==> src/rtl/uart_pkg.sv <==
// uart_pkg: transmitter state encoding, baud divisor helper and message bytes.
// Shared by uart_tx_fifo and the upstream message builder.
package uart_pkg;

    typedef enum logic [2:0] {
        ST_IDLE,
        ST_START,
        ST_DATA,
        ST_PARITY,
        ST_STOP
    } tx_state_t;

    localparam logic [7:0] MSG_HASH = 8'h23;
    localparam logic [7:0] MSG_DASH = 8'h2D;
    localparam logic [7:0] MSG_F    = 8'h46;
    localparam logic [7:0] MSG_B    = 8'h42;
    localparam logic [7:0] MSG_E    = 8'h45;

    // Rounded clock cycles per bit.
    function automatic int baud_div(input int clk_freq, input int baud);
        return (clk_freq + baud / 2) / baud;
    endfunction

endpackage

==> src/rtl/uart_byte_fifo.sv <==
// uart_byte_fifo: synchronous FIFO, head word readable without a pop.
// Pointers carry one extra wrap bit so full and empty are distinct.
module uart_byte_fifo
    import uart_pkg::*;
#(
    parameter int WIDTH = 8,
    parameter int DEPTH = 16
) (
    input  logic                     clk,
    input  logic                     reset,
    input  logic                     push,
    input  logic                     pop,
    input  logic [WIDTH-1:0]         wdata,
    output logic [WIDTH-1:0]         rdata,
    output logic                     full,
    output logic                     empty,
    output logic [$clog2(DEPTH):0]   count
);

    localparam int AW = $clog2(DEPTH);
    localparam logic [AW:0] FULL_CNT = (AW + 1)'(DEPTH);

    logic [WIDTH-1:0] r_mem [DEPTH];
    logic [AW:0]      r_wp;
    logic [AW:0]      r_rp;
    logic             w_wr;
    logic             w_rd;

    assign count = r_wp - r_rp;
    assign full  = (count == FULL_CNT);
    assign empty = (r_wp == r_rp);
    assign w_wr  = push && !full;
    assign w_rd  = pop && !empty;
    assign rdata = r_mem[r_rp[AW-1:0]];

    always_ff @(posedge clk) begin
        if (reset) begin
            r_wp <= '0;
            r_rp <= '0;
        end else begin
            if (w_wr) r_wp <= r_wp + 1'b1;
            if (w_rd) r_rp <= r_rp + 1'b1;
        end
    end

    always_ff @(posedge clk) begin
        if (w_wr) r_mem[r_wp[AW-1:0]] <= wdata;
    end

endmodule

==> src/rtl/uart_tx_fifo.sv <==
// uart_tx_fifo: buffered UART transmitter, back-to-back frames, tick counter.
// Define UART_TX_PARITY_EN to append an even parity bit after the payload.
module uart_tx_fifo
    import uart_pkg::*;
#(
    parameter int CLK_FREQ   = 50_000_000,
    parameter int BAUD       = 115200,
    parameter int DATA_BITS  = 8,
    parameter int STOP_BITS  = 1,
    parameter int FIFO_DEPTH = 16
) (
    input  logic                          clk_50M,
    input  logic                          reset,
    input  logic [DATA_BITS-1:0]          in_data,
    input  logic                          in_valid,
    output logic                          in_ready,
    output logic                          tx,
    output logic                          busy,
    output logic                          tx_done,
    output logic [$clog2(FIFO_DEPTH):0]   fifo_count
);

    localparam int DIV = baud_div(CLK_FREQ, BAUD);
    localparam int BW  = $clog2(DIV);
    localparam logic [BW-1:0] BAUD_LAST = BW'(DIV - 1);
    localparam logic [3:0]    DATA_LAST = 4'(DATA_BITS - 1);
    localparam logic [3:0]    STOP_LAST = 4'(STOP_BITS - 1);

    tx_state_t            r_state;
    tx_state_t            w_next;
    logic [BW-1:0]        r_baud;
    logic [3:0]           r_bit;
    logic [DATA_BITS-1:0] r_shift;
    logic                 r_tx;
    logic                 r_busy;
    logic                 r_done;
    logic                 w_full;
    logic                 w_empty;
    logic                 w_pop;
    logic                 w_bit_end;
    logic                 w_tx;
    logic                 w_frame_end;
    logic [DATA_BITS-1:0] w_head;
`ifdef UART_TX_PARITY_EN
    logic                 r_par;
`endif

    uart_byte_fifo #(
        .WIDTH (DATA_BITS),
        .DEPTH (FIFO_DEPTH)
    ) u_fifo (
        .clk   (clk_50M),
        .reset (reset),
        .push  (in_valid),
        .pop   (w_pop),
        .wdata (in_data),
        .rdata (w_head),
        .full  (w_full),
        .empty (w_empty),
        .count (fifo_count)
    );

    assign in_ready  = !w_full;
    assign w_bit_end = (r_baud == BAUD_LAST);
    assign tx        = r_tx;
    assign busy      = r_busy;
    assign tx_done   = r_done;

    always_ff @(posedge clk_50M) begin
        if (reset) r_state <= ST_IDLE;
        else       r_state <= w_next;
    end

    always_comb begin
        w_next      = r_state;
        w_tx        = 1'b1;
        w_pop       = 1'b0;
        w_frame_end = 1'b0;
        unique case (r_state)
            ST_IDLE: begin
                if (!w_empty) begin
                    w_pop  = 1'b1;
                    w_next = ST_START;
                end
            end
            ST_START: begin
                w_tx = 1'b0;
                if (w_bit_end) w_next = ST_DATA;
            end
            ST_DATA: begin
                w_tx = r_shift[0];
                if (w_bit_end && r_bit == DATA_LAST) begin
`ifdef UART_TX_PARITY_EN
                    w_next = ST_PARITY;
`else
                    w_next = ST_STOP;
`endif
                end
            end
`ifdef UART_TX_PARITY_EN
            ST_PARITY: begin
                w_tx = r_par;
                if (w_bit_end) w_next = ST_STOP;
            end
`endif
            ST_STOP: begin
                // A queued byte starts its frame with no idle gap.
                if (w_bit_end && r_bit == STOP_LAST) begin
                    w_frame_end = 1'b1;
                    w_pop       = !w_empty;
                    w_next      = w_empty ? ST_IDLE : ST_START;
                end
            end
            default: w_next = ST_IDLE;
        endcase
    end

    always_ff @(posedge clk_50M) begin
        if (reset) begin
            r_baud  <= '0;
            r_bit   <= '0;
            r_shift <= '0;
            r_tx    <= 1'b1;
            r_busy  <= 1'b0;
            r_done  <= 1'b0;
        end else begin
            r_tx   <= w_tx;
            r_busy <= (r_state != ST_IDLE) || !w_empty;
            r_done <= w_frame_end;
            if (w_pop) begin
                r_shift <= w_head;
                r_baud  <= '0;
                r_bit   <= '0;
            end else if (w_bit_end) begin
                r_baud <= '0;
                r_bit  <= (w_next != r_state) ? 4'd0 : r_bit + 4'd1;
                if (r_state == ST_DATA) r_shift <= r_shift >> 1;
            end else begin
                r_baud <= r_baud + 1'b1;
            end
        end
    end

`ifdef UART_TX_PARITY_EN
    always_ff @(posedge clk_50M) begin
        if (reset)      r_par <= 1'b0;
        else if (w_pop) r_par <= ^w_head;
    end
`endif

endmodule
==> config.mk <==
export PLATFORM = ihp-sg13g2
export DESIGN_NAME = uart_tx_fifo
export DESIGN_NICKNAME = d
export VERILOG_FILES = /design/src/rtl/uart_pkg.sv /design/src/rtl/uart_byte_fifo.sv /design/src/rtl/uart_tx_fifo.sv
export SDC_FILE = /design/constraint.sdc
export NUM_CORES = 1
export LEC_CHECK = 0
export BUFFER_PORTS_ARGS = -buffer_cell sg13g2_buf_2
export CORE_ASPECT_RATIO = 1.1
export CORE_MARGIN = 25
export CORE_UTILIZATION = 56
export DETAILED_ROUTE_END_ITERATION = 7
export HOLD_SLACK_MARGIN = 0.1
export PLACE_DENSITY = 0.83
export REMOVE_ABC_BUFFERS = 1
export SYNTH_ARGS = -nofsm -noshare
export SYNTH_HDL_FRONTEND = slang
export SYNTH_HIERARCHICAL = 1
export SYNTH_SLANG_ARGS = --single-unit
export TNS_END_PERCENT = 50
==> constraint.sdc <==
create_clock -name clk_50M -period 1.77 [get_ports clk_50M]
set_input_delay 0.354 -clock clk_50M [delete_from_list [all_inputs] [get_ports clk_50M]]
set_output_delay 0.354 -clock clk_50M [all_outputs]
set_load 0.01 [all_outputs]
==> ihp-sg13g2_excerpts/config.mk <==
# Excerpt of ihp-sg13g2/config.mk
# A value set with ?= is a default, which the design's own settings replace.
export DONT_USE_CELLS += \
sg13g2_lgcp_1 \
sg13g2_sighold \
sg13g2_slgcp_1 \
sg13g2_dfrbp_2
export MIN_ROUTING_LAYER    ?= Metal2
export MAX_ROUTING_LAYER    ?= Metal5
==> ihp-sg13g2_excerpts/tech.lef <==
# Excerpt of ihp-sg13g2/lef/sg13g2_tech.lef
LAYER Metal1
  TYPE ROUTING ;
  DIRECTION HORIZONTAL ;
  PITCH 0.42 ;
  WIDTH 0.16 ;
END Metal1
LAYER Metal2
  TYPE ROUTING ;
  DIRECTION VERTICAL ;
  PITCH 0.48 ;
  WIDTH 0.20 ;
END Metal2
LAYER Metal3
  TYPE ROUTING ;
  DIRECTION HORIZONTAL ;
  PITCH 0.42 ;
  WIDTH 0.20 ;
END Metal3
LAYER Metal4
  TYPE ROUTING ;
  DIRECTION VERTICAL ;
  PITCH 0.48 ;
  WIDTH 0.20 ;
END Metal4
LAYER Metal5
  TYPE ROUTING ;
  DIRECTION HORIZONTAL ;
  PITCH 0.42 ;
  WIDTH 0.20 ;
END Metal5
# Excerpt of ihp-sg13g2/lef/sg13g2_stdcell.lef
SITE CoreSite
  CLASS CORE ;
  SIZE 0.48 BY 3.78 ;
END CoreSite
==> ihp-sg13g2_excerpts/setRC.tcl <==
# Excerpt of ihp-sg13g2/setRC.tcl
# Resistance in kohm and capacitance in pF, per um of wire. Final timing uses extracted values instead.
set_layer_rc -layer Metal2 -resistance 2.53519E-03 -capacitance 1.69121E-04
set_layer_rc -layer Metal3 -resistance 1.54329E-03 -capacitance 1.82832E-04
set_layer_rc -layer Metal4 -resistance 6.31424E-04 -capacitance 1.66454E-04
set_layer_rc -layer Metal5 -resistance 6.84051E-04 -capacitance 8.57431E-05
set_wire_rc -signal -resistance 2.07259E-03 -capacitance 1.73072E-04
set_wire_rc -clock -resistance 2.48603E-03 -capacitance 1.44812E-04
==> ihp-sg13g2_excerpts/cells.lib <==
/* An excerpt, not the whole library; the values are those that the flow read. It holds, for a
   selection of cell families, the type with the most instances after synthesis of run 1. It also
   covers part of the worst setup path after synthesis of run 1. Delay tables are given for some
   arcs of that path, cut to the rows and columns near its slews and loads. Where several tables fit
   an arc's edges, the slowest sets its delay; tables that set no delay on this path are left out.
   Further tables are examples, with their first few index points only. Everything else is left out.
   */
/* ihp-sg13g2/lib/sg13g2_stdcell_typ_1p20V_25C.lib */
library (sg13g2_stdcell_typ_1p20V_25C) {
  delay_model : table_lookup;
  capacitive_load_unit (1,pf);
  leakage_power_unit : "1pW";
  time_unit : "1ns";
  voltage_unit : "1V";
  nom_temperature : 25;
  nom_voltage : 1.2;
  operating_conditions (sg13g2_stdcell_typ_1p20V_25C) {
    process : 1;
    temperature : 25;
    voltage : 1.2;
  }
  lu_table_template (TIMING_DELAY_7x7ds1) {
    variable_1 : input_net_transition;
    variable_2 : total_output_net_capacitance;
  }
  power_lut_template (passive_POWER_7x1ds1) {
    variable_1 : input_transition_time;
  }
  cell (sg13g2_buf_1) {
    area : 7.2576;
    cell_leakage_power : 110.317;
    pin (X) {
      direction : "output";
      function : "A";
      max_capacitance : 0.3;
    }
    pin (A) {
      direction : "input";
      capacitance : 0.00226339;
    }
  }
  cell (sg13g2_buf_2) {
    area : 9.072;
    pin (X) {
      direction : "output";
      function : "A";
      max_capacitance : 0.6;
      timing () {
        related_pin : "A";
        timing_sense : positive_unate;
        timing_type : combinational;
        cell_rise (TIMING_DELAY_7x7ds1) {
          index_1 ("0.0186, 0.0966, 0.174");
          index_2 ("0.001, 0.0468, 0.078");
          values ( \
            "0.0560683, 0.126202, 0.169967", \
            "0.0935084, 0.164723, 0.20844", \
            "0.117733, 0.190429, 0.234213" \
          );
        }
      }
    }
    pin (A) {
      direction : "input";
      capacitance : 0.00261926;
    }
  }
  cell (sg13g2_dfrbpq_1) {
    area : 48.9888;
    cell_leakage_power : 510.516;
    pin (Q) {
      direction : "output";
      function : "IQ";
      max_capacitance : 0.3;
      timing () {
        related_pin : "CLK";
        timing_sense : non_unate;
        timing_type : rising_edge;
        cell_rise (TIMING_DELAY_7x7ds1) {
          index_1 ("0.0186, 0.0966");
          index_2 ("0.001, 0.0234");
          values ( \
            "0.156312, 0.221556", \
            "0.193883, 0.259702" \
          );
        }
      }
    }
    pin (CLK) {
      direction : "input";
      capacitance : 0.00276968;
      internal_power () {
        rise_power (passive_POWER_7x1ds1) {
          index_1 ("0.0186, 0.0966");
          values ( \
            "0.0110468, 0.0106605" \
          );
        }
      }
    }
    pin (D) {
      direction : "input";
      capacitance : 0.00141962;
    }
    pin (RESET_B) {
      direction : "input";
      capacitance : 0.00508666;
    }
    ff (IQ,IQN) {
      clear : "RESET_B'";
      clocked_on : "CLK";
      next_state : "D";
    }
  }
  cell (sg13g2_inv_1) {
    area : 5.4432;
    pin (Y) {
      direction : "output";
      function : "!(A)";
      max_capacitance : 0.3;
      timing () {
        related_pin : "A";
        timing_sense : negative_unate;
        timing_type : combinational;
        cell_rise (TIMING_DELAY_7x7ds1) {
          index_1 ("0.0966, 0.174");
          index_2 ("0.001, 0.0234");
          values ( \
            "0.0398334, 0.127379", \
            "0.0494593, 0.16103" \
          );
        }
      }
    }
    pin (A) {
      direction : "input";
      capacitance : 0.00286745;
    }
  }
  cell (sg13g2_mux2_1) {
    area : 18.144;
    cell_leakage_power : 246.339;
    pin (X) {
      direction : "output";
      function : "(!S*A0)+(S*A1)";
      max_capacitance : 0.3;
    }
    pin (A0) {
      direction : "input";
      capacitance : 0.00278055;
    }
    pin (A1) {
      direction : "input";
      capacitance : 0.00288461;
    }
    pin (S) {
      direction : "input";
      capacitance : 0.00505031;
    }
  }
  cell (sg13g2_nand3_1) {
    area : 9.072;
    cell_leakage_power : 87.1848;
    pin (Y) {
      direction : "output";
      function : "!(A*B*C)";
      max_capacitance : 0.3;
    }
    pin (A) {
      direction : "input";
      capacitance : 0.00287977;
    }
    pin (B) {
      direction : "input";
      capacitance : 0.00300949;
    }
    pin (C) {
      direction : "input";
      capacitance : 0.00297917;
    }
  }
  cell (sg13g2_nor2_1) {
    area : 7.2576;
    cell_leakage_power : 82.9235;
    pin (Y) {
      direction : "output";
      function : "!(A+B)";
      max_capacitance : 0.3;
    }
    pin (A) {
      direction : "input";
      capacitance : 0.00304068;
    }
    pin (B) {
      direction : "input";
      capacitance : 0.00291906;
    }
  }
  cell (sg13g2_nor3_1) {
    area : 9.072;
    pin (Y) {
      direction : "output";
      function : "!(A+B+C)";
      max_capacitance : 0.3;
      timing () {
        related_pin : "C";
        timing_sense : negative_unate;
        timing_type : combinational;
        cell_rise (TIMING_DELAY_7x7ds1) {
          index_1 ("0.0186, 0.0966");
          index_2 ("0.001, 0.0234");
          values ( \
            "0.05497, 0.255903", \
            "0.079928, 0.28532" \
          );
        }
      }
    }
    pin (A) {
      direction : "input";
      capacitance : 0.00301098;
    }
    pin (B) {
      direction : "input";
      capacitance : 0.00302226;
    }
    pin (C) {
      direction : "input";
      capacitance : 0.00289876;
    }
  }
  cell (sg13g2_or4_1) {
    area : 14.5152;
    pin (X) {
      direction : "output";
      function : "(A+B+C+D)";
      max_capacitance : 0.3;
      timing () {
        related_pin : "A";
        timing_sense : positive_unate;
        timing_type : combinational;
        cell_rise (TIMING_DELAY_7x7ds1) {
          index_1 ("0.0186, 0.0966, 0.174");
          index_2 ("0.001, 0.0234, 0.039");
          values ( \
            "0.06755, 0.137191, 0.181376", \
            "0.11063, 0.180118, 0.224318", \
            "0.140399, 0.211122, 0.255161" \
          );
        }
      }
    }
    pin (A) {
      direction : "input";
      capacitance : 0.00258785;
    }
    pin (B) {
      direction : "input";
      capacitance : 0.00249715;
    }
    pin (C) {
      direction : "input";
      capacitance : 0.00246439;
    }
    pin (D) {
      direction : "input";
      capacitance : 0.00238229;
    }
  }
  cell (sg13g2_xor2_1) {
    area : 14.5152;
    pin (X) {
      direction : "output";
      function : "(A^B)";
      max_capacitance : 0.3;
      timing () {
        related_pin : "A";
        timing_sense : positive_unate;
        timing_type : combinational;
        when : "!B";
        cell_rise (TIMING_DELAY_7x7ds1) {
          index_1 ("0.0186, 0.0966");
          index_2 ("0.001, 0.0234");
          values ( \
            "0.0718354, 0.20564", \
            "0.108702, 0.241829" \
          );
        }
      }
    }
    pin (A) {
      direction : "input";
      capacitance : 0.00574527;
    }
    pin (B) {
      direction : "input";
      capacitance : 0.00513561;
    }
  }
}
# Cells and area after synthesis of run 1, for the excerpt's cell types
# synth_cells_by_type
cell_type,n,area_um2
dfrbpq_1,169,8279.1
mux2_1,130,2358.7
buf_1,41,297.6
nor2_1,34,246.8
nand3_1,30,272.2
nor3_1,28,254.0
buf_2,25,226.8
xor2_1,15,217.7
inv_1,10,54.4
or4_1,9,130.6
other types (23),223,3514.4
all cells,714,15852.3

# Cell delays on the worst setup path before layout of run 1
# Ideal clock, no wire load.
# synth_launch
path_kind,flip-flop to flip-flop
launch_clk_at_ns,0.0000
# synth_arcs
cell_type,pins,edges,in_slew_ns,fanout,load_cap_pF,cell_delay_ns,out_arrival_ns
dfrbpq_1,CLK to Q,rise to rise,0.0000,1,0.0039,0.1557,0.1557
buf_4,A to X,rise to rise,0.0281,6,0.0204,0.0918,0.2475
xor2_1,A to X,rise to rise,0.0379,4,0.0170,0.1762,0.4237
or4_1,A to X,rise to rise,0.1671,1,0.0027,0.1430,0.5666
buf_2,A to X,rise to rise,0.0293,4,0.0131,0.0798,0.6464
buf_4,A to X,rise to rise,0.0388,10,0.0307,0.1060,0.7524
nor2_1,B to Y,rise to fall,0.0480,4,0.0109,0.0570,0.8095
nor3_1,C to Y,fall to rise,0.0541,5,0.0173,0.2139,1.0233
nand2_2,B to Y,rise to fall,0.2514,7,0.0208,0.1433,1.1666
inv_1,A to Y,fall to rise,0.0989,2,0.0059,0.0594,1.2260
and2_1,B to X,rise to rise,0.0474,3,0.0095,0.1086,1.3346
nand2_1,B to Y,rise to fall,0.0530,1,0.0028,0.0539,1.3884
a21oi_1,B1 to Y,fall to rise,0.0358,2,0.0082,0.0938,1.4822
nand2_1,B to Y,rise to fall,0.0964,1,0.0050,0.0785,1.5607
mux2_1,S to X,fall to rise,0.0487,2,0.0028,0.1340,1.6947
# synth_path_end
t_arrival_ns,1.6947
required_ns,1.6502
path_slack_ns,-0.0445

==> impl_results.md, run 1 <==
* CP endpoint kind: output pin
* Hold Fails Final Rpt at 0
* Global-route wire length before repair at around 43000 um
* Crit path launch type: flip-flop
* Core area at 27790 um2
* Clock group share of total power at 0.309
* Final setup vio count at 1
* Core Util, Final at 0.6834
* Max-fanout violation count at 1
* Tap cell count at 0
* Critical path's slowest cell: dfrbpq_1
* Total power per unit cell area at 673.7 nW/um2
* CP dominant cell by count: buf_4
* Largest net degree at the start of global routing at 17
* Failing checks: fanout limit, setup timing
* #FFs+latches synth at 169
* Sw frac at 0.2116
* Cell variety after synth at 33
* Layout cell share with drive strength beyond 1 at 0.1157
* Fin crit share at 1.006
* Num CTS Buffers at 49
* Post-detail-place hpwl at 18830 um
* Max-Cap Viols at 0
* Clock insertion delay at the later pin of the skew report at ~370 ps
* Gr ovfl total at 0
* Synthesis-to-layout area growth at 19.81%
* Routed length on Metal4 at 1052 um
* WP data arrival at 1430 ps
* Worst min path class: in -> reg
* Final worst slack at -10.39 ps
* CTS tree: built
* Sequential area share after synthesis at 0.5223
* DR WL/cell at about 28 um
* CP Cell Sequence: xor2_1 > or4_1 > buf_4 > buf_4 > nor3_1 > inv_1 > buf_2
* Clock Root Buffer: buf_8
* Slew Limit Headroom at 0.8195
* Initial antenna violation count at 0
* WHS at 177.2 ps
* Sw Pwr at roughly 2.7 mW
* Pre-Repair DR Iteration Count at 5
* I/O pin count at 20
* Clock Tree Buf Depth at 3
* RSZ-0062 raised after global routing: yes
* Maximum fanout along the worst path at 7
* Combinational power share at 0.191
* WP buf/inv at 4
* Cell Rows at between 40 and 50
* All-Layer GR Usage at 0.07815
* Vias per cell at slightly above 6
* Post-layout minimum cycle time at 1780 ps
* Vias at approximately 6000
* Crit-path leading delay family: simple AND/OR/NAND/NOR gates
* Pint at between 10 and 15 mW
* Metal3 WL post-DR at 11480 um
* Net count reported at finish at 989
* Port Buffers at 19
* H-tree Lvls at 5
* VDD IR max at 12.17 mV
* Worst Tran Pin Value at about 450 ps
* Final wirelength at ~28000 um
* Clock skew at around 9.0 ps
* CP peak stage delay at 250 ps
* Starting DRC count in detailed routing at 316
* Reg power frac at 0.500
* Max Freq at 561.7 MHz
* RePlAce Congestion at 0.4677
* Syn avg cell area at 22.20 um2
* DIE WIDTH at 210.4 um
* Clock-pin slew on the worst setup and hold paths at 30 ps
* Required @ worst endpoint at 1420 ps
* Synth Warn # at 4
* Synth Instances at 714
* Initial Util at 0.5704
* Synthesized area at 15850 um2
* Detail Route Antenna Nets at 0
* Status: complete, but fails checks
* Routed length on Metal2 at about 15000 um
* Die Ht at 226.5 um
* Drt drc at 0
* N_diodes at 0
* Kind of critical path: reg -> out
* Die Area at 47650 um2
* Pins Over Slew Limit at 0
* Vias in the first global route at 6269
* LEAKAGE at 689.3 nW
* Sink Count at 169
-- timing repair --
item,CTS,global route
endpoints found under the hold margin,0,0
endpoints found under the setup margin,6,19
setup buffers,5,8
cloned,0,0
resized for setup,12,5
pin swaps,5,3
hold buffers,0,0
-- cell usage in the layout (no fill, tap or decap), types with 11 or more instances in the layout --
cell        n
tiehi     169
dfrbpq_1  168
mux2_1    130
buf_1      75
buf_2      40
mux4_1     40
buf_8      37
nor2_1     34
nand3_1    30
nor3_1     27
a21oi_1    27
o21ai_1    23
inv_1      19
buf_16     16
nand2_1    15
xor2_1     15
nor2b_1    14
xnor2_1    14
nor4_1     14
nand2b_1   11
-- registers in the layout (all words and copies together) (netlist names), named ones only --
signal        count
r_state           3
tx_done           1
tx                1
r_bit             4
r_shift           8
u_fifo/r_rp       5
r_baud            9
u_fifo/r_mem    128
busy              1
u_fifo/r_wp       5
-- cells by family after synthesis --
kind of cell	Yosys count	synth area share
other cells	2	0.0009157
flops	169	0.5223
mux	170	0.2449
buf+inv	92	0.05288
simple gates	189	0.1134
xor+xnor	29	0.02655
compound gates	63	0.03902
-- area by class of cell --
type / count / area, um2
inverters: 10 / 54.43
clock inverters: 9 / 48.99
tie cells: 169 / 1227
repair buffers: 128 / 1132
clock buffers: 49 / 1504
fillers: 1176 / 8800
multi-input cells: 451 / 6746
flip-flops and latches: 169 / 8281
-- power by group through the flow --
stage / Clock (mW) / Sequential, mW / Combinational (mW)
6_report: 3.96 / 6.39 / 2.44
5_1_grt: 4.16 / 6.44 / 2.65
4_1_cts: 3.99 / 6.39 / 2.35
3_5_place_dp: 0 / 6.44 / 2.26
3_3_place_gp: 0 / 6.41 / 2.22
2_1_floorplan: 0 / 6.39 / 1.53
-- cells in the mapped netlist --
library cell	count	area share
a21o_1	3	0.0024
a21oi_1	29	0.017
a221oi_1	6	0.0055
a22oi_1	2	0.0014
and2_1	7	0.0040
and3_1	1	0.00080
buf_1	41	0.019
buf_2	25	0.014
buf_4	13	0.012
buf_8	3	0.0045
dfrbpq_1	169	0.52
inv_1	10	0.0034
mux2_1	130	0.15
mux4_1	40	0.096
nand2_1	15	0.0069
nand2_2	1	0.00069
nand2b_1	11	0.0063
nand3_1	30	0.017
nand3b_1	7	0.0056
nand4_1	9	0.0062
nor2_1	34	0.016
nor2_2	1	0.00069
nor2b_1	15	0.0086
nor3_1	28	0.016
nor4_1	14	0.0096
nor4_2	3	0.0041
o21ai_1	23	0.013
or2_1	1	0.00057
or3_1	3	0.0024
or4_1	9	0.0082
tiehi	2	0.00092
xnor2_1	14	0.013
xor2_1	15	0.014
-- layer usage --
metal,up-vias,part of all wire,GRT usage
Metal3,179,0.42,0.1182
Metal4,2,0.038,0.001654
Metal1,3126,-,-
Metal2,2726,0.55,0.2022
Metal5,-,0.00011,0
-- metrics by stage --
step	instances	instance area [um2]	power (mW)	TNS, ps	worst slack (ps)
final	985	18990	12.79	-10.39	-10.39
after CTS	977	18900	12.73	0	3.754
after global routing	985	18990	13.25	-133.4	-106.4
after floorplan	799	16280	7.920	-7790	-284.2
after detailed placement	914	17270	8.694	0	58.38
after global placement	914	17270	8.630	0	147.2
-- path summary, 6_finish.rpt --
path | startpoint | to | slack [ps] | cells after the start
max | u_fifo/r_rp[3] | in_ready | -10 | 7
min | in_data[3] | u_fifo/r_mem[11][3] | 180 | 2
max reg2reg | u_fifo/r_rp[3] | u_fifo/r_rp[3] | 130 | 11
min reg2reg | u_fifo/r_mem[15][4] | u_fifo/r_mem[15][4] | 310 | 1
Power figures use the tool's default switching activity.
==> run 2: changes to the inputs <==
--- a/config.mk
+++ b/config.mk
@@ -8,10 +8,10 @@
 export BUFFER_PORTS_ARGS = -buffer_cell sg13g2_buf_2
 export CORE_ASPECT_RATIO = 1.1
 export CORE_MARGIN = 25
-export CORE_UTILIZATION = 56
+export CORE_UTILIZATION = 35
 export DETAILED_ROUTE_END_ITERATION = 7
 export HOLD_SLACK_MARGIN = 0.1
-export PLACE_DENSITY = 0.83
+export PLACE_DENSITY = 0.58
 export REMOVE_ABC_BUFFERS = 1
 export SYNTH_ARGS = -nofsm -noshare
 export SYNTH_HDL_FRONTEND = slang
==> run 2 against run 1 <==
Against the previous run: the flow finishes with violations (fanout limit); maximum frequency up 2.1%; wire length increased by 3.6%; non-clock buffer count grew 8; via count fell by 2.5%; sequential power fell by 0.6%; largest cell class unchanged; largest power group unchanged.
==> impl_results.md, run 2 (synthesis results as in run 1) <==
* LEAKAGE at 1684 nW (was 689.3 nW)
* CP Cell Sequence: xor2_1 > or4_1 > buf_4 > buf_4 > nor3_2 > inv_1 > buf_2 (was xor2_1 > or4_1 > buf_4 > buf_4 > nor3_1 > inv_1 > buf_2)
* Setup slack, reg-to-reg at 140 ps (was 130 ps)
* Die Area at 69100 um2 (was 47650 um2)
* Max-Cap Viols at 0 (unchanged)
* Most Crowded Layer GR: Metal2 (unchanged)
* Global-route wire length before repair at 44190 um (was 43290 um)
* Core area at 44300 um2 (was 27790 um2)
* Most frequent cells in the layout: tiehi (169), dfrbpq_1 (167), mux2_1 (130), buf_1 (80), mux4_1 (40) (was tiehi (169), dfrbpq_1 (168), mux2_1 (130), buf_1 (75))
* Status: complete, but fails checks (unchanged)
* Required @ worst endpoint at 1420 ps (about the same)
* DR WL/cell at 28.80 um (was 28.02 um)
* Vias per cell at 5.926 (was 6.125)
* Num CTS Buffers at 49 (unchanged)
* Detail Route Antenna Nets at 0 (unchanged)
* Vias in the first global route at 6269 (unchanged)
* Failing checks: fanout limit (was fanout limit, setup timing)
* Pint at 10.11 mW (was 10.09 mW)
* Commonest non-fill, non-tap cell in the layout: tiehi (unchanged)
* CP dominant cell by count: buf_4 (unchanged)
* WP buf/inv at 4 (unchanged)
* Crit-path leading delay family: simple AND/OR/NAND/NOR gates (unchanged)
* CP endpoint kind: output pin (unchanged)
* Post-layout minimum cycle time at 1744 ps (was 1780 ps)
* Clock skew at 8.677 ps (was 8.996 ps)
* Clock insertion delay at the later pin of the skew report at 380 ps (was 370 ps)
* Pwr Total at 12.82 mW (was 12.79 mW)
* Seq. cell area at 8283 um2 (was 8281 um2)
* Total power per unit cell area at 670.5 nW/um2 (was 673.7 nW/um2)
* Pins Over Slew Limit at 0 (unchanged)
* Clock Root Buffer: buf_8 (unchanged)
* Post-detail-place hpwl at 20100 um (was 18830 um)
* Kind of critical path: reg -> out (unchanged)
* Max Freq at 573.4 MHz (was 561.7 MHz)
* Core Util, Final at 0.4315 (was 0.6834)
* DIE WIDTH at 252.9 um (was 210.4 um)
* Worst min path class: in -> reg (unchanged)
* Worst r2r src: u_fifo/r_rp[0] (was u_fifo/r_rp[3])
* Final setup vio count at 0 (was 1)
* Clock group share of total power at 0.309 (about the same)
* Initial antenna violation count at 0 (unchanged)
* Net count reported at finish at 997 (was 989)
* CTS Hold Bufs at 0 (unchanged)
* Max-fanout violation count at 1 (unchanged)
* RR Endpoint: u_fifo/r_mem[6][7] (was u_fifo/r_rp[3])
* Min-Delay Endpoint: u_fifo/r_mem[5][0] (was u_fifo/r_mem[11][3])
* Starting DRC count in detailed routing at 277 (was 316)
* Metal4 GRT Util at 0 (was 0.001654)
* Max FFs per register at 128 (unchanged)
* GR Metal3 Demand/Resource at 0.08969 (was 0.1182)
* Pre-Repair DR Iteration Count at 4 (was 5)
* Vias at 5885 (was 6033)
* H-tree Lvls at 5 (unchanged)
* CTS tree: built (unchanged)
* I/O pin count at 20 (unchanged)
* Die Ht at 273.2 um (was 226.5 um)
* GRT Metal2 Usage at 0.1395 (was 0.2022)
* Drt drc at 0 (unchanged)
* Stages on the worst setup path at 7 (unchanged)
* Cell depth of the worst hold path at 2 (unchanged)
* Clock-pin slew on the worst setup and hold paths at 30 ps (about the same)
* Synthesis-to-layout area growth at 20.60% (was 19.81%)
* WHS at 185.5 ps (was 177.2 ps)
* Hold Fails Final Rpt at 0 (unchanged)
* Sw Pwr at 2.709 mW (was 2.707 mW)
* Layout cell share with drive strength beyond 1 at 0.1188 (was 0.1157)
* Combinational power share at 0.195 (was 0.191)
* Clock Tree Buf Depth at 3 (unchanged)
* RSZ-0062 raised after global routing: yes (unchanged)
* Worst hold start: in_data[0] (was in_data[3])
* N_diodes at 0 (unchanged)
* Tap cell count at 0 (unchanged)
* Initial Util at 0.3578 (was 0.5704)
* Slew Limit Headroom at 0.8463 (was 0.8195)
* Sink Count at 169 (unchanged)
* Port Buffers at 19 (unchanged)
* RePlAce Congestion at 0.4466 (was 0.4677)
* Largest net degree at the start of global routing at 17 (unchanged)
* Multi-input gate area at 6751 um2 (was 6746 um2)
* Maximum fanout along the worst path at 8 (was 7)
* Sw frac at 0.2114 (was 0.2116)
* Final wirelength at 28600 um (was 27600 um)
* Critical path's slowest cell: or4_1 (was dfrbpq_1)
* Filler instances at 2606 (was 1176)
* Gr ovfl total at 0 (unchanged)
* VDD IR max at 14.04 mV (was 12.17 mV)
* Fin crit share at 0.9852 (was 1.006)
* CP peak stage delay at 260 ps (was 250 ps)
* WP data arrival at 1390 ps (was 1430 ps)
* All-Layer GR Usage at 0.05592 (was 0.07815)
* R2R depth at 8 (was 11)
* Cell Rows at 58 (was 46)
* Reg power frac at 0.496 (was 0.500)
* Worst Tran Pin Value at 385.3 ps (was 452.5 ps)
* Crit path launch type: flip-flop (unchanged)
-- run 2: cell types whose count changed in the layout (fill, tap and decap cells not counted), sizes merged --
cell  previous run  this run
buf            177       185
-- run 2: routing by layer --
metal   part of all wire  wire (um)
Metal5            0.0010         30
Metal4             0.012        344
Metal2              0.54      15520
Metal3              0.44      12710
-- run 2: power groups by stage --
stage,clock network (mW),registers (mW),logic [mW]
final,3.97,6.35,2.50
after global routing,4.18,6.41,2.75
after CTS,4.00,6.35,2.46
after detailed placement,0,6.40,2.38
after global placement,0,6.39,2.37
after floorplan,0,6.39,1.53
-- run 2: worst max-delay path by stage --
| stage | from | endpoint | slack, ps |
|---|---|---|---|
| 6_report | u_fifo/r_wp[2] | in_ready | 30 |
| 5_1_grt | u_fifo/r_wp[2] | in_ready | -80 |
| 4_1_cts | u_fifo/r_rp[1] | fifo_count[3] | -20 |
| 3_5_place_dp | u_fifo/r_rp[3] | u_fifo/r_mem[10][2] | 70 |
| 3_3_place_gp | u_fifo/r_rp[3] | u_fifo/r_mem[10][1] | 100 |
| 2_1_floorplan | u_fifo/r_wp[2] | flip-flop | -280 |
-- run 2: what timing repair did --
item / in CTS / in global routing
setup buffers: 6 / 6
cloned: 0 / 0
gates resized for setup: 12 / 11
endpoints found under the setup margin: 4 / 20
pin swaps: 4 / 6
-- run 2: layout make-up --
| type | count | area share |
|---|---|---|
| clock inverter | 9 | 0.002562 |
| inverter | 10 | 0.002847 |
| tie | 169 | 0.06415 |
| sequential | 169 | 0.4332 |
| timing repair buffer | 136 | 0.06539 |
| clock buffer | 49 | 0.07868 |
| multi-input combinational | 451 | 0.3531 |
-- run 2: through the flow --
| stage | cells | setup slack (ps) | area (um2) | setup TNS [ps] |
|---|---|---|---|---|
| floorplan | 799 | -284.2 | 16280 | -7790 |
| global placement | 923 | 104.2 | 17360 | 0 |
| detailed placement | 923 | 66.12 | 17360 | 0 |
| CTS | 987 | -22.18 | 19010 | -31.60 |
| global route | 993 | -80.09 | 19120 | -162.9 |
| finish | 993 | 26.15 | 19120 | 0 |
-- run 2: worst reg2reg max path, stage delays in order, from the launching register on --
cell      delay (ps)
dfrbpq_1         220
xor2_1           120
buf_1            110
nor4_2           340
buf_1            170
nor3_1            50
nor3_1           110
buf_4            200
mux2_1           190
==> run 3: changes to the inputs <==
--- a/config.mk
+++ b/config.mk
@@ -9,6 +9,7 @@
 export CORE_ASPECT_RATIO = 1.1
 export CORE_MARGIN = 25
 export CORE_UTILIZATION = 35
+export CTS_BUF_LIST = sg13g2_buf_16
 export DETAILED_ROUTE_END_ITERATION = 7
 export HOLD_SLACK_MARGIN = 0.1
 export PLACE_DENSITY = 0.58
==> run 3 against run 2 <==
Against the previous run: setup slack better by 53 ps; total power is 12% higher; critical endpoint unchanged; the flow still finishes with violations (fanout limit); register-to-register slack better by 40 ps; final cell count is 0.10% higher; largest power group unchanged; global-route usage hardly changed.
==> impl_results.md, run 3 (synthesis results as in run 1) <==
* Vias per cell at 5.859 (was 5.926)
* Starting DRC count in detailed routing at 267 (was 277)
* Status: complete, but fails checks (unchanged)
* CP Cell Sequence: xor2_1 > or4_1 > buf_4 > buf_2 > nor3_2 > inv_1 > buf_2 (was xor2_1 > or4_1 > buf_4 > buf_4 > nor3_2 > inv_1 > buf_2)
* Seq. cell area at 8279 um2 (was 8283 um2)
* Min-Delay Endpoint: u_fifo/r_mem[5][0] (unchanged)
* Post-detail-place hpwl at 20100 um (unchanged)
* DIE WIDTH at 252.9 um (unchanged)
* Num CTS Buffers at 49 (unchanged)
* Most frequent cells in the layout: dfrbpq_1 (169), tiehi (169), mux2_1 (130), buf_1 (80), buf_16 (49) (was tiehi (169), dfrbpq_1 (167), mux2_1 (130), buf_1 (80), mux4_1 (40))
* Sink Count at 169 (unchanged)
* Worst hold start: in_data[0] (unchanged)
* Critical path's slowest cell: or4_1 (unchanged)
* Clock insertion delay at the later pin of the skew report at 290 ps (was 380 ps)
* Final setup vio count at 0 (unchanged)
* Core area at 44300 um2 (unchanged)
* Drt drc at 0 (unchanged)
* Filler instances at 2538 (was 2606)
* N_diodes at 0 (unchanged)
* LEAKAGE at 1665 nW (was 1684 nW)
* Pint at 11.42 mW (was 10.11 mW)
* Die Area at 69100 um2 (unchanged)
* CP endpoint kind: output pin (unchanged)
* Vias at 5824 (was 5885)
* Worst r2r src: u_fifo/r_wp[2] (was u_fifo/r_rp[0])
* Clock-pin slew on the worst setup and hold paths at 20 ps (was 30 ps)
* I/O pin count at 20 (unchanged)
* Slew Limit Headroom at 0.8526 (was 0.8463)
* DR WL/cell at 28.76 um (was 28.80 um)
* Initial Util at 0.3578 (unchanged)
* Max-fanout violation count at 1 (unchanged)
* Multi-input gate area at 6742 um2 (was 6751 um2)
* Gr ovfl total at 0 (unchanged)
* Port Buffers at 19 (unchanged)
* Clock skew at 4.998 ps (was 8.677 ps)
* Fin crit share at 0.9553 (was 0.9852)
* Detail Route Antenna Nets at 0 (unchanged)
* Post-layout minimum cycle time at 1691 ps (was 1744 ps)
* Cell Rows at 58 (unchanged)
* Setup TNS at 0 ps (unchanged)
* Maximum fanout along the worst path at 8 (unchanged)
* Worst min path class: in -> reg (unchanged)
* Sw Pwr at 2.912 mW (was 2.709 mW)
* CTS tree: built (unchanged)
* Final worst slack at 79.18 ps (was 26.15 ps)
* VDD IR max at 8.468 mV (was 14.04 mV)
* WP data arrival at 1340 ps (was 1390 ps)
* Global-route wire length before repair at 44050 um (was 44190 um)
* Worst Tran Pin Value at 369.7 ps (was 385.3 ps)
* Pins Over Slew Limit at 0 (unchanged)
* Tap cell count at 0 (unchanged)
* Required @ worst endpoint at 1420 ps (about the same)
* Hold Fails Final Rpt at 0 (unchanged)
* All-Layer GR Usage at 0.05562 (was 0.05592)
* Clock group share of total power at 0.385 (was 0.309)
* Post-place instance area at 17360 um2 (unchanged)
* CTS Hold Bufs at 0 (unchanged)
* Vias in the first global route at 6264 (was 6269)
* Die Ht at 273.2 um (unchanged)
* Max FFs per register at 128 (unchanged)
* Setup slack, reg-to-reg at 180 ps (was 140 ps)
* Layout cell share with drive strength beyond 1 at 0.1157 (was 0.1188)
* Design area at 19820 um2 (was 19120 um2)
* CP dominant cell by count: buf_2 (was buf_4)
* Max Freq at 591.4 MHz (was 573.4 MHz)
* Sw frac at 0.2032 (was 0.2114)
* Clock Tree Buf Depth at 3 (unchanged)
* Final wirelength at 28580 um (was 28600 um)
* H-tree Lvls at 5 (unchanged)
* Clock Root Buffer: buf_16 (was buf_8)
* CP peak stage delay at 250 ps (was 260 ps)
* RePlAce Congestion at 0.4466 (unchanged)
* RR Endpoint: u_fifo/r_mem[6][7] (unchanged)
* Kind of critical path: reg -> out (unchanged)
* Cell depth of the worst hold path at 2 (unchanged)
* Largest net degree at the start of global routing at 17 (unchanged)
* Failing checks: fanout limit (unchanged)
* R2R depth at 8 (unchanged)
* Pre-CTS WS at 66.12 ps (unchanged)
* Combinational power share at 0.172 (was 0.195)
* RSZ-0062 raised after global routing: yes (unchanged)
* Total power per unit cell area at 723.1 nW/um2 (was 670.5 nW/um2)
* Synthesis-to-layout area growth at 25.02% (was 20.60%)
* Initial antenna violation count at 0 (unchanged)
* Pre-Repair DR Iteration Count at 4 (unchanged)
* Net count reported at finish at 998 (was 997)
* Crit path launch type: flip-flop (unchanged)
* Reg power frac at 0.444 (was 0.496)
* Max-Cap Viols at 0 (unchanged)
==> run 3: worst max-delay path by stage <==
stage | start | end | slack, ps | depth (start not counted)
final | u_fifo/r_rp[0] | in_ready | 80 | 7
after global routing | u_fifo/r_rp[0] | in_ready | -30 | 7
after CTS | u_fifo/r_wp[2] | in_ready | -30 | 7
after detailed placement | u_fifo/r_rp[3] | u_fifo/r_mem[10][2] | 70 | 5
after global placement | u_fifo/r_rp[3] | u_fifo/r_mem[10][1] | 100 | 5
after floorplan | u_fifo/r_wp[2] | flip-flop | -280 | 11
==> run 3: stage by stage <==
step	power, mW	instances	utilization	hold slack (ps)
finish	14.33	994	0.4473	270.5
global route	14.87	994	0.4473	237.6
CTS	14.34	984	0.4442	247.0
detailed placement	8.775	923	0.3919	309.7
global placement	8.761	923	0.3919	308.2
floorplan	7.920	799	-	296.4
==> run 3: final cells by class <==
class / count / share of cell area
repair buffers: 137 / 0.06280
clock inverters: 9 / 0.002472
clock buffers: 49 / 0.1121
multi-input cells: 451 / 0.3402
tie cells: 169 / 0.06189
inverters: 10 / 0.002746
flip-flops and latches: 169 / 0.4177
==> run 3: critical path, delay by kind of cell, from the launching register on <==
family / cells / cell delay [ps]
xor gates and xnor gates: 1 / 130
buffers and inverters: 4 / 360
DFF: 1 / 210
and+or+nand+nor: 2 / 360
==> run 3: what timing repair did <==
item	CTS	global route
cloned	0	0
setup endpoints to repair	3	18
setup buffers	3	10
pin swaps	1	6
resized for setup	7	10
==> run 3: routing by layer <==
layer,vias up,global-route usage,share of wire,wire (um)
Metal5,-,0,0,0
Metal4,0,0,0.018,503
Metal3,69,0.08925,0.45,12720
Metal2,2618,0.1387,0.54,15360
Metal1,3137,-,-,-
==> run 3: power by group through the flow <==
stage	registers (mW)	logic, mW	clock network (mW)
after floorplan	6.39	1.53	0
after global placement	6.39	2.37	0
after detailed placement	6.40	2.38	0
after CTS	6.36	2.42	5.56
after global routing	6.41	2.73	5.73
final	6.36	2.46	5.51
